==> config.mk <==
export PLATFORM = ihp-sg13g2
export DESIGN_NAME = mc_ctrl
export DESIGN_NICKNAME = d
export VERILOG_FILES = /design/src/rtl/mc_ctrl.sv
export SDC_FILE = /design/constraint.sdc
export NUM_CORES = 1
export LEC_CHECK = 0
export BUFFER_PORTS_ARGS = -buffer_cell sg13g2_buf_2
export CAP_MARGIN = 15
export CORE_AREA = 20 20 83 86
export CTS_CLUSTER_SIZE = 4
export DETAILED_ROUTE_END_ITERATION = 10
export DIE_AREA = 0 0 103 106
export GPL_TIMING_DRIVEN = 0
export PLACE_DENSITY = 0.58
export SLEW_MARGIN = 20
export SYNTH_ARGS = -nofsm -noshare
export SYNTH_HDL_FRONTEND = slang
export SYNTH_SLANG_ARGS = --single-unit
==> constraint.sdc <==
create_clock -name clk -period 1.7 [get_ports clk]
set_input_delay 0.255 -clock clk [delete_from_list [all_inputs] [get_ports clk]]
set_output_delay 0.255 -clock clk [all_outputs]
set_load 0.05 [all_outputs]
==> src/rtl/mc_ctrl.sv <==
// Multi-cycle MIPS main controller: steps each instruction through
// fetch/decode/execute/memory/writeback and decodes datapath strobes per state.
module mc_ctrl (
    input  logic       clk,
    input  logic       rst,
    input  logic [5:0] op,
    input  logic [5:0] funct,
    input  logic       zero,
    input  logic       mem_ready,
    output logic       pcwr,
    output logic [1:0] npc_sel,
    output logic       irwr,
    output logic       regwr,
    output logic [1:0] reg_dst,
    output logic [1:0] wd_sel,
    output logic [1:0] ext_op,
    output logic       alu_src_b,
    output logic [1:0] alu_op,
    output logic       dm_req,
    output logic       dmwr,
    output logic       illegal,
    output logic [3:0] state
);

    typedef enum logic [3:0] {
        FETCH  = 4'd0,
        DECODE = 4'd1,
        MA     = 4'd2,
        MR     = 4'd3,
        MWB    = 4'd4,
        MW     = 4'd5,
        EXE    = 4'd6,
        AWB    = 4'd7,
        BR     = 4'd8,
        JMP    = 4'd9
    } state_t;

    state_t cur, nxt;

    logic is_r, i_addu, i_subu, i_jr, i_ori, i_lui, i_lw, i_sw, i_beq, i_j, i_jal;
    logic pcwr_c, irwr_c, regwr_c, dm_req_c, dmwr_c, illegal_c;

    always_comb begin
        is_r   = (op == 6'b000000);
        i_addu = is_r && (funct == 6'b100001);
        i_subu = is_r && (funct == 6'b100011);
        i_jr   = is_r && (funct == 6'b001000);
        i_ori  = (op == 6'b001101);
        i_lui  = (op == 6'b001111);
        i_lw   = (op == 6'b100011);
        i_sw   = (op == 6'b101011);
        i_beq  = (op == 6'b000100);
        i_j    = (op == 6'b000010);
        i_jal  = (op == 6'b000011);
    end

    always_ff @(posedge clk or posedge rst) begin
        if (rst) cur <= FETCH;
        else     cur <= nxt;
    end

    always_comb begin
        nxt       = cur;
        pcwr_c    = 1'b0;
        npc_sel   = 2'd0;
        irwr_c    = 1'b0;
        regwr_c   = 1'b0;
        reg_dst   = 2'd0;
        wd_sel    = 2'd0;
        ext_op    = 2'd0;
        alu_src_b = 1'b0;
        alu_op    = 2'd0;
        dm_req_c  = 1'b0;
        dmwr_c    = 1'b0;
        illegal_c = 1'b0;
        case (cur)
            FETCH: begin
                pcwr_c = 1'b1;
                irwr_c = 1'b1;
                nxt    = DECODE;
            end
            DECODE: begin
                if (i_lw || i_sw)                            nxt = MA;
                else if (i_addu || i_subu || i_ori || i_lui) nxt = EXE;
                else if (i_beq)                              nxt = BR;
                else if (i_j || i_jal || i_jr)               nxt = JMP;
                else begin
                    nxt       = FETCH;
                    illegal_c = 1'b1;
                end
            end
            MA: begin
                alu_src_b = 1'b1;
                ext_op    = 2'd1;
                nxt       = i_sw ? MW : MR;
            end
            MR: begin
                dm_req_c = 1'b1;
                if (mem_ready) nxt = MWB;
            end
            MWB: begin
                regwr_c = 1'b1;
                wd_sel  = 2'd1;
                nxt     = FETCH;
            end
            MW: begin
                dm_req_c = 1'b1;
                dmwr_c   = 1'b1;
                if (mem_ready) nxt = FETCH;
            end
            EXE, AWB: begin
                // ALU selects are held through writeback so the result stays valid
                if (i_subu)             alu_op = 2'd1;
                else if (i_ori || i_lui) alu_op = 2'd2;
                alu_src_b = i_ori || i_lui;
                ext_op    = i_lui ? 2'd2 : 2'd0;
                if (cur == AWB) begin
                    regwr_c = 1'b1;
                    reg_dst = is_r ? 2'd1 : 2'd0;
                    nxt     = FETCH;
                end else begin
                    nxt = AWB;
                end
            end
            BR: begin
                alu_op  = 2'd1;
                npc_sel = 2'd1;
                pcwr_c  = zero;
                nxt     = FETCH;
            end
            JMP: begin
                pcwr_c  = 1'b1;
                npc_sel = i_jr ? 2'd3 : 2'd2;
                if (i_jal) begin
                    regwr_c = 1'b1;
                    reg_dst = 2'd2;
                    wd_sel  = 2'd2;
                end
                nxt = FETCH;
            end
            default: nxt = FETCH;
        endcase
    end

    assign pcwr    = pcwr_c    & ~rst;
    assign irwr    = irwr_c    & ~rst;
    assign regwr   = regwr_c   & ~rst;
    assign dm_req  = dm_req_c  & ~rst;
    assign dmwr    = dmwr_c    & ~rst;
    assign illegal = illegal_c & ~rst;
    assign state   = cur;

endmodule
; After elaboration in Yosys (flattened, before gate mapping)
; Index checks and enable logic that the tools add are counted.
[totals]
regBits = 4
word_cells = 79
inputBits = 16
[op_classes]
reduce_logical = 16
muxes = 34
n_eq_ne = 21
n_bitwise = 7
[op_table]
columns = cell, count
row1 = == test 6 bit (second input constant), 4
row2 = 2-to-1 mux 4 bit, 6
row3 = one-hot mux 4 bit (6 select lines), 1
row4 = one-hot mux 2 bit (2 select lines), 5
row5 = == test 6 x 4 -> 1 bit (second input constant), 3
row6 = == test 4 x 3 -> 1 bit (second input constant), 4
row7 = 2-to-1 mux 1 bit, 13
row8 = == test 6 x 2 -> 1 bit (second input constant), 2
row9 = == test 4 x 2 -> 1 bit (second input constant), 2
row10 = == test 4 bit (second input constant), 2
row11 = 2-to-1 mux 2 bit, 4
row12 = logical OR 1 bit, 7
row13 = bitwise AND 1 bit, 6
row14 = == test 6 x 3 -> 1 bit (second input constant), 1
row15 = logical NOT 6 bit, 1
row16 = 2-to-1 mux 3 bit, 2
row17 = OR reduction 2 bit, 3
row18 = == test 4 x 1 -> 1 bit (second input constant), 1
row19 = logical NOT 4 bit, 1
row20 = inequality test 2 bit (second input constant), 2
row21 = one-hot mux 1 bit (2 select lines), 2
row22 = logical AND 1 bit, 3
row23 = one-hot mux 1 bit (3 select lines), 1
row24 = AND reduction 2 bit, 1
row25 = NOT 1 bit, 1

; Depth between registers and ports, before layout
; Gate-level depths: netlist (run 1).
[depth]
ltp_word = 9
depth_mapped = 7
ltp_nobuf = 5

; Worst setup path after synthesis (run 1)
; Ideal clock, no wire load.
[synth_path]
path_type = reg2out
start = reg cur[0] (netlist: state[0])
end = out wd_sel[1]
slack_ns = -0.074
required_time_ns = 1.445
n_path_buf = 2
arrival_time_ns = 1.519
stages_incl_launch_ff = 8
path_cell_list = dfrbpq_1 > buf_4 > inv_1 > nor2_1 > and2_1 > nand3_1 > inv_1 > buf_1
[synth_via]
elab_chain_len = 2
[synth_rtl]
columns = element, line
row1 = "start, declared", 38  ; state_t cur, nxt;
row2 = "start signal, assigned", 59  ; else cur <= nxt;
row3 = == test 4 bit or == test 4 x 3 -> 1 bit (tied branches), 76  ; case (cur)
row4 = one-hot mux 2 bit (2 select lines) *, 76
row5 = "end, declared", 15  ; output logic [1:0] wd_sel,
; Mark *: on every way between the ends. The rest lies on a longest branch, timed or not.

; Final worst setup path (run 1)
; Same ends and word-level chain as after synthesis.

==> impl_metrics.py, run 1 <==
metrics = {
    "finish": {
        "final_nets": 149,
        "final_cells": 131,
        "multi_input_area_um2": 757,
        "mostFrequentLayoutCells": "40 x buf_2, 10 x nor2_1, 10 x nand2_1, 9 x nor3_1, 8 x nand2b_1",
        "regArea_um2": 196,
        "insertedDiodeCount": 0,
        "syn2layout_area_growth_pct": 38.9,
        "fillers": 278,
        "largest_reg_flops": 4,
        "layout_commonest_cell": "buf_2",
        "drive_gt1_frac": 0.389,
        "final_cell_area_mm2": 0.00141,
        "final_util": 0.375,
    },
    "hold_path": {
        "hp-class": "in2reg",
        "hold_depth": 4,
        "hold_end": "state[0]",
        "holdCritStartpoint": "mem_ready",
    },
    "route": {
        "drc": 0,
        "wl_metal3_mm": 1.68,
        "drt_wl_total_mm": 3.33,
        "wl_metal4_um": 13,
        "routedWlPerCell_um": 25.4,
        "first_iter_violations": 29,
        "wl_metal2_mm": 1.64,
        "viasPerCell": 5.69,
        "dr_total_vias": 745,
        "ant_nets": 0,
        "first_pass_iters": 4,
    },
    "critical_path": {
        "path_class": "reg2out",
        "worstSetupStartpointType": "register",
        "reg2reg_to": "state[0]",
        "cp_data_arrival_time_ns": 1.28,
        "reg2reg_depth": 7,
        "end_kind": "output port",
        "required_ns": 1.44,
        "reg2reg_slack_ns": 0.65,
        "worstPathMaxFanout": 8,
        "crit_start": "state[0]",
        "r2r_start": "state[0]",
    },
    "logic_synthesis": {
        "synth_nets": 105,
        "synth_cell_types": 25,
        "syn_area_mm2": 0.00102,
        "synth_warnings": 1,
        "postSynthAreaPerCell_um2": 11.4,
        "synth_seq_area_share": 0.193,
        "postSynthCellCount": 89,
        "synth-seq-cells": 4,
    },
    "cts": {
        "cts.htree.levels": 1,
        "worst_skew_pair.late_latency_ns": 0.14,
        "cts_hold_buf": 0,
        "clock_sinks": 4,
        "tritoncts": "built",
        "post-cts-setup-buffers": 0,
        "clk_path_buf_depth": 2,
        "cts-buffers-inserted": 3,
        "clk_pin_slew_worst_paths_ns": 0.03,
        "ctsRootBufferMaster": "buf_2",
        "cts_resized": 0,
    },
    "timing": {
        "totalNegativeSetupSlack_ns": 0,
        "max_freq_mhz": 650,
        "hold_viol": 0,
        "slew_viol_final": 0,
        "rsz0062_at_grt": "no",
        "fin_ws_ns": 0.161,
        "fin_skew_ns": 0.00449,
        "relSlewSlack": 0.897,
        "setup_viol": 0,
        "drv_fanout": 0,
        "worst_pin_slew_ns": 0.259,
        "period_needed_ns": 1.54,
        "hold_ws_ns": 0.368,
        "period_share": 0.905,
    },
    "placement": {
        "place_congestion": 0.588,
        "dp_hpwl_mm": 2.82,
        "dp_cells": 128,
        "dpl_cell_area_mm2": 0.00138,
        "place_ws_ns": 0.183,
        "portBuffers": 36,
    },
    "grt": {
        "grt_pass1_vias": 783,
        "grt-ovfl-total": 0,
        "grt_usage": 0.0433,
        "grt_max_degree": 9,
        "grt_antenna_before_repair": 0,
        "grt_first_pass_wirelength_mm": 5.12,
    },
    "floorplan": {
        "io_pins": 37,
        "rows": 16,
        "tap_cells": 0,
        "core_area_mm2": 0.00377,
        "die_h_um": 106,
        "start_util": 0.270,
        "die_area_mm2": 0.0109,
        "die_x_um": 103,
    },
    "job": {
        "cap_violations": 0,
    },
    "run_status": {
        "outcome": "complete, no violations",
    },
    "power": {
        "powerDensity_mw_per_mm2": 431,
        "power.total_mw": 0.609,
        "p_leak_nw": 150,
        "vdd_drop_max_mv": 1.79,
    },
}
-- area by class of cell --
| cell class | instances | area share |
|---|---|---|
| plain buffers | 4 | 0.0436 |
| clock buffers | 3 | 0.0193 |
| inverters | 4 | 0.0167 |
| flip-flops and latches | 4 | 0.139 |
| repair buffers | 39 | 0.246 |
| multi-input cells | 77 | 0.535 |
-- critical path, cell delays in order (launching register included) --
cell	delay, ns
dfrbpq_1	0.18
buf_4	0.09
buf_1	0.16
inv_2	0.10
nor2_2	0.10
and2_2	0.13
nand3_1	0.10
inv_1	0.06
buf_2	0.07
buf_2	0.14
-- Yosys cell counts --
master	number	area, um2
and4_1	1	14.5
or2_1	2	18.1
a21o_1	1	12.7
and2_1	5	45.4
buf_8	1	23.6
dfrbpq_1	4	196
nor2_1	11	79.8
nor4_2	2	43.5
buf_4	2	29.0
nor3_1	9	81.6
buf_1	1	7.26
o21ai_1	5	45.4
a21oi_1	3	27.2
nor2b_1	4	36.3
a22oi_1	1	10.8
or3_2	1	14.5
mux2_1	1	18.1
xnor2_1	1	14.5
nand2b_1	8	72.6
nand2_1	10	72.6
and3_1	2	25.4
nor4_1	6	65.3
nand3_1	3	27.2
a21oi_2	1	14.5
inv_1	4	21.8
-- kinds of logic after synthesis --
logic type,count (synthesis),share of synthesized area
and+or+nand+nor,64,0.586
AOI/OAI and AO/OA,11,0.109
buffers and inverters,8,0.0802
DFF,4,0.193
xor gates and xnor gates,1,0.0143
muxes,1,0.0178
-- layer usage --
layer / GRT usage / vias up / part of all wire
Metal3: 0.0734 / 4 / 0.50
Metal5: 0 / - / 0
Metal4: 0 / 0 / 0.0039
Metal1: - / 396 / -
Metal2: 0.104 / 345 / 0.49
-- worst max path at each step --
stage                             to  slack (ns)
after floorplan            wd_sel[1]        0.04
after global placement    npc_sel[0]        0.32
after detailed placement   wd_sel[1]        0.18
after CTS                  wd_sel[1]        0.02
after global routing       wd_sel[1]        0.05
final                      wd_sel[1]        0.16
-- power breakdown --
part	total [mW]	internal [mW]	switching (mW)
logic	0.384	0.128	0.256
clock network	0.0579	0.0344	0.0234
registers	0.167	0.156	0.0108
total	0.609	0.319	0.290
(Power assumes the default switching activity.)
==> run 2, diff against run 1 <==
--- a/config.mk
+++ b/config.mk
@@ -13,6 +13,7 @@
 export DIE_AREA = 0 0 103 106
 export GPL_TIMING_DRIVEN = 0
 export PLACE_DENSITY = 0.58
+export REMOVE_ABC_BUFFERS = 1
 export SLEW_MARGIN = 20
 export SYNTH_ARGS = -nofsm -noshare
 export SYNTH_HDL_FRONTEND = slang
==> run 2 against run 1 <==
Sequential share of layout area increased by 0.75 points; routed wire length decreased by 4.9%; combinational power decreased by 9.9%; utilization decreased by 1.9 points; non-clock buffer count decreased by 3; maximum frequency decreased by 1.0%; die area unchanged.
==> impl_metrics.py, run 2 (synthesis gave the netlist of run 1 again) <==
metrics = {
    "floorplan": {
        "die_x_um": 103,
        "rows": 16,
        "io_pins": 37,
        "start_util": 0.270,
        "tap_cells": 0,
        "core_area_mm2": 0.00377,
        "die_h_um": 106,
        "die_area_mm2": 0.0109,
    },
    "critical_path": {
        "worstPathMaxFanout": 8,
        "cp_data_arrival_time_ns": 1.30,
        "crit_family": "buffers and inverters",
        "reg2reg_to": "state[3]",
        "crit_slowest_cell": "dfrbpq_1",
        "cp.buffers_inverters": 3,
        "end_kind": "output port",
        "crit_chain": "buf_1 > inv_1 > nor2_1 > and2_1 > nand3_1 > a21oi_1 > buf_2",
        "reg2reg_slack_ns": 0.65,
        "required_ns": 1.44,
        "worstSetupStartpointType": "register",
        "reg2reg_depth": 5,
        "path_class": "reg2out",
        "crit_start": "state[0]",
        "max_stage_delay_ns": 0.19,
        "r2r_start": "state[0]",
    },
    "cts": {
        "worst_skew_pair.late_latency_ns": 0.14,
        "ctsRootBufferMaster": "buf_2",
        "tritoncts": "built",
        "clk_path_buf_depth": 2,
        "clk_pin_slew_worst_paths_ns": 0.03,
        "cts_hold_buf": 0,
        "post-cts-setup-buffers": 0,
        "cts_resized": 0,
        "clock_sinks": 4,
        "cts.htree.levels": 1,
        "cts-buffers-inserted": 3,
    },
    "grt": {
        "grt_pass1_vias": 803,
        "grt_usage": 0.0418,
        "grt_max_degree": 9,
        "grt_first_pass_wirelength_mm": 5.02,
        "grt-ovfl-total": 0,
        "grt_antenna_before_repair": 0,
    },
    "placement": {
        "place_ws_ns": 0.277,
        "place_congestion": 0.593,
        "portBuffers": 36,
        "dpl_cell_area_mm2": 0.00131,
        "dp_hpwl_mm": 2.69,
    },
    "timing": {
        "totalNegativeSetupSlack_ns": 0,
        "slew_viol_final": 0,
        "relSlewSlack": 0.896,
        "hold_ws_ns": 0.362,
        "period_share": 0.915,
        "fin_skew_ns": 0.00271,
        "fin_ws_ns": 0.145,
        "rsz0062_at_grt": "no",
        "hold_viol": 0,
        "max_freq_mhz": 643,
        "period_needed_ns": 1.55,
        "worst_pin_slew_ns": 0.260,
        "drv_fanout": 0,
        "setup_viol": 0,
    },
    "route": {
        "dr_total_vias": 709,
        "viasPerCell": 5.54,
        "drt_wl_total_mm": 3.17,
        "drc": 0,
        "first_iter_violations": 45,
        "ant_nets": 0,
        "routedWlPerCell_um": 24.8,
        "first_pass_iters": 4,
    },
    "power": {
        "combPwrFrac": 0.604,
        "vdd_drop_max_mv": 1.58,
        "powerDensity_mw_per_mm2": 427,
        "p_int_mw": 0.295,
        "clkPwrFrac": 0.105,
        "p_leak_nw": 153,
        "power.total_mw": 0.572,
        "p_sw_mw": 0.277,
        "p_sw_frac": 0.484,
        "p_seq_frac": 0.291,
    },
    "finish": {
        "mostFrequentLayoutCells": "39 x buf_2, 11 x nor2_1, 10 x nand2_1, 9 x nor3_1, 8 x nand2b_1",
        "layout_commonest_cell": "buf_2",
        "fillers": 282,
        "largest_reg_flops": 4,
        "drive_gt1_frac": 0.336,
        "syn2layout_area_growth_pct": 31.7,
        "insertedDiodeCount": 0,
        "final_cell_area_mm2": 0.00134,
        "final_nets": 146,
    },
    "hold_path": {
        "holdCritStartpoint": "mem_ready",
        "hp-class": "in2reg",
        "hold_depth": 4,
        "hold_end": "state[0]",
    },
    "run_status": {
        "outcome": "complete, no violations",
    },
    "job": {
        "cap_violations": 0,
    },
}
[run 2: routing by layer]
layer   up-vias  global-route usage  wire length (um)
Metal1      390                   -                 -
Metal2      309              0.0993              1490
Metal3       10              0.0718              1630
Metal4        0                   0                47
Metal5        -                   0                 0
[run 2: worst max path at each step]
stage,cells past startpoint,slack (ns),end
2_1_floorplan,4,0.00003,illegal
3_3_place_gp,7,0.32,npc_sel[0]
3_5_place_dp,7,0.28,regwr
4_1_cts,7,0.12,regwr
5_1_grt,7,0.01,regwr
6_report,7,0.15,regwr
[run 2: final cells by class]
| type | count | area [um2] | area share |
|---|---|---|---|
| clock buffers | 3 | 27.2 | 0.0203 |
| flip-flops and latches | 4 | 196 | 0.146 |
| multi-input cells | 77 | 740 | 0.552 |
| repair buffers | 40 | 356 | 0.265 |
| inverters | 4 | 21.8 | 0.0162 |
[run 2: tightest hold or removal path, cell delays in order]
cell and delay [ns]:
buf_2 0.08, a21oi_1 0.04, nor2_1 0.06, nor3_1 0.04
[run 2: through the flow]
step,instances,utilization
final,128,0.355
after global routing,128,0.355
after CTS,128,0.355
after detailed placement,125,0.348
after global placement,121,0.340
after floorplan,85,-
[run 2: power groups by stage]
stage | sequential (mW) | combinational, mW | clock (mW)
final | 0.166 | 0.346 | 0.0601
after global routing | 0.168 | 0.377 | 0.0653
after CTS | 0.167 | 0.348 | 0.0594
after detailed placement | 0.168 | 0.346 | 0
after global placement | 0.196 | 0.306 | 0
after floorplan | 0.217 | 0.186 | 0
==> run 3, diff against run 2 <==
--- a/config.mk
+++ b/config.mk
@@ -5,6 +5,7 @@
 export SDC_FILE = /design/constraint.sdc
 export NUM_CORES = 1
 export LEC_CHECK = 0
+export ABC_AREA = 1
 export BUFFER_PORTS_ARGS = -buffer_cell sg13g2_buf_2
 export CAP_MARGIN = 15
 export CORE_AREA = 20 20 83 86
==> run 3 against run 2 <==
Design area up 3.1%; routed wire length fell by 8.2%; register-to-register slack better by 0.13 ns; sequential share of layout area shrank 0.44 points; critical path type unchanged; critical endpoint is now alu_src_b; highest routed layer unchanged.
==> impl_metrics.py, run 3 <==
metrics = {
    "run_status": {
        "outcome": "complete, no violations",
    },
    "finish": {
        "final_nets": 156,
        "final_cell_area_mm2": 0.00138,
        "final_cells": 138,
        "insertedDiodeCount": 0,
        "final_util": 0.366,
        "mostFrequentLayoutCells": "39 x buf_2, 18 x nand2_1, 13 x inv_1, 10 x nand3_1",
        "syn2layout_area_growth_pct": 33.4,
        "fillers": 281,
        "drive_gt1_frac": 0.464,
        "layout_commonest_cell": "buf_2",
        "largest_reg_flops": 4,
    },
    "route": {
        "dr_total_vias": 721,
        "first_iter_violations": 35,
        "routedWlPerCell_um": 21.1,
        "ant_nets": 0,
        "viasPerCell": 5.22,
        "drc": 0,
        "drt_wl_total_mm": 2.91,
        "first_pass_iters": 4,
    },
    "logic_synthesis": {
        "synth.most_common_cell": "nand2_1",
        "synth_common_cells": "18 x nand2_1, 13 x inv_1, 10 x nand3_1",
        "synth_ff_type": "dfrbpq_1",
        "synth_top_area_share": 0.189,
        "syn_area_mm2": 0.00104,
        "synth-seq-cells": 4,
        "yosysTopAreaCell": "dfrbpq_1",
        "postSynthAreaPerCell_um2": 10.4,
        "synth_warnings": 1,
        "synthTopCellsByArea": "dfrbpq_1 19%, nand2_1 13%, nand3_1 8.8%",
        "postSynthCellCount": 100,
        "synth_cell_types": 22,
        "synth_seq_area_share": 0.189,
    },
    "placement": {
        "place_ws_ns": 0.469,
        "portBuffers": 36,
        "place_congestion": 0.567,
        "dpl_cell_area_mm2": 0.00136,
        "dp_cells": 135,
        "dp_hpwl_mm": 2.57,
    },
    "cts": {
        "cts_resized": 0,
        "cts_hold_buf": 0,
        "cts.htree.levels": 1,
        "clock_sinks": 4,
        "cts-buffers-inserted": 3,
        "clk_pin_slew_worst_paths_ns": 0.03,
        "tritoncts": "built",
        "ctsRootBufferMaster": "buf_2",
        "worst_skew_pair.late_latency_ns": 0.13,
        "post-cts-setup-buffers": 0,
        "clk_path_buf_depth": 2,
    },
    "timing": {
        "relSlewSlack": 0.924,
        "setup_viol": 0,
        "hold_viol": 0,
        "slew_viol_final": 0,
        "totalNegativeSetupSlack_ns": 0,
        "fin_ws_ns": 0.340,
        "period_share": 0.800,
        "max_freq_mhz": 735,
        "fin_skew_ns": 0.000577,
        "period_needed_ns": 1.36,
        "hold_ws_ns": 0.415,
        "rsz0062_at_grt": "no",
        "drv_fanout": 0,
        "worst_pin_slew_ns": 0.191,
    },
    "power": {
        "clkPwrFrac": 0.092,
        "p_sw_mw": 0.296,
        "p_int_mw": 0.309,
        "combPwrFrac": 0.593,
        "p_sw_frac": 0.488,
        "p_seq_frac": 0.315,
        "vdd_drop_max_mv": 2.81,
        "powerDensity_mw_per_mm2": 438,
        "p_leak_nw": 151,
        "power.total_mw": 0.605,
    },
    "floorplan": {
        "core_area_mm2": 0.00377,
        "rows": 16,
        "start_util": 0.275,
        "die_x_um": 103,
        "die_area_mm2": 0.0109,
        "die_h_um": 106,
        "tap_cells": 0,
        "io_pins": 37,
    },
    "grt": {
        "grt_antenna_before_repair": 0,
        "grt-ovfl-total": 0,
        "grt_first_pass_wirelength_mm": 4.65,
        "grt_pass1_vias": 754,
        "grt_max_degree": 8,
        "grt_usage": 0.0393,
    },
    "job": {
        "cap_violations": 0,
    },
    "critical_path": {
        "required_ns": 1.44,
        "end_kind": "output port",
        "reg2reg_slack_ns": 0.78,
        "reg2reg_to": "state[2]",
        "r2r_start": "state[3]",
        "cp_data_arrival_time_ns": 1.11,
        "worstPathMaxFanout": 6,
        "worstSetupStartpointType": "register",
        "path_class": "reg2out",
        "reg2reg_depth": 8,
    },
    "hold_path": {
        "hp-class": "reg2reg",
        "hold_end": "state[2]",
        "holdCritStartpoint": "state[1]",
        "hold_depth": 3,
    },
}
-- run 3: changes by cell type in the layout (fill, tap and decap cells not counted), moves of 4 or more --
cell and change:
nor3_1 -7, nor3_2 +4, inv_2 +5, inv_1 +9, nand2_1 +8, buf_1 -4
nor4_1 -6, nand2_2 +5, nand2b_1 -4, nor2_2 +8, nand3_1 +7
-- run 3: final cells by class --
class,instances,area (um2),area share
Timing Repair Buffer,36,327,0.236
Inverter,19,118,0.0853
Clock buffer,3,27.2,0.0197
Multi-Input combinational cell,76,715,0.517
Sequential cell,4,196,0.142
-- run 3: how the worst max path moves through the flow --
stage / startpoint / end / slack, ns / depth (start not counted)
finish: state[1] / alu_src_b / 0.34 / 6
global route: state[1] / regwr / 0.24 / 7
CTS: state[1] / alu_src_b / 0.32 / 6
detailed placement: op[5] / npc_sel[0] / 0.47 / 7
global placement: op[5] / npc_sel[0] / 0.45 / 7
floorplan: state[0] / regwr / -0.19 / 6
-- run 3: cells by family after synthesis --
| group | share of synthesized area |
|---|---|
| simple gates | 0.622 |
| buf+inv | 0.121 |
| flops | 0.189 |
| compound gates | 0.0683 |
-- run 3: per-layer routing --
metal / routed length [um] / vias to the layer above / GRT usage
Metal1: - / 390 / -
Metal2: 1660 / 325 / 0.105
Metal3: 1230 / 6 / 0.0592
Metal4: 15 / 0 / 0
Metal5: 0 / - / 0
-- run 3: power by group through the flow --
| stage | Combinational [mW] | Clock, mW | Sequential, mW |
|---|---|---|---|
| floorplan | 0.225 | 0 | 0.226 |
| global placement | 0.360 | 0 | 0.192 |
| detailed placement | 0.362 | 0 | 0.192 |
| CTS | 0.363 | 0.0573 | 0.191 |
| global route | 0.392 | 0.0645 | 0.194 |
| finish | 0.359 | 0.0559 | 0.191 |
-- run 3: critical path, stage by stage, from the launching register on --
cell and delay, ns:
dfrbpq_1 0.25, inv_1 0.10, nor3_2 0.19, nor2b_2 0.17, inv_1 0.06, nand2b_1 0.05, buf_2 0.15
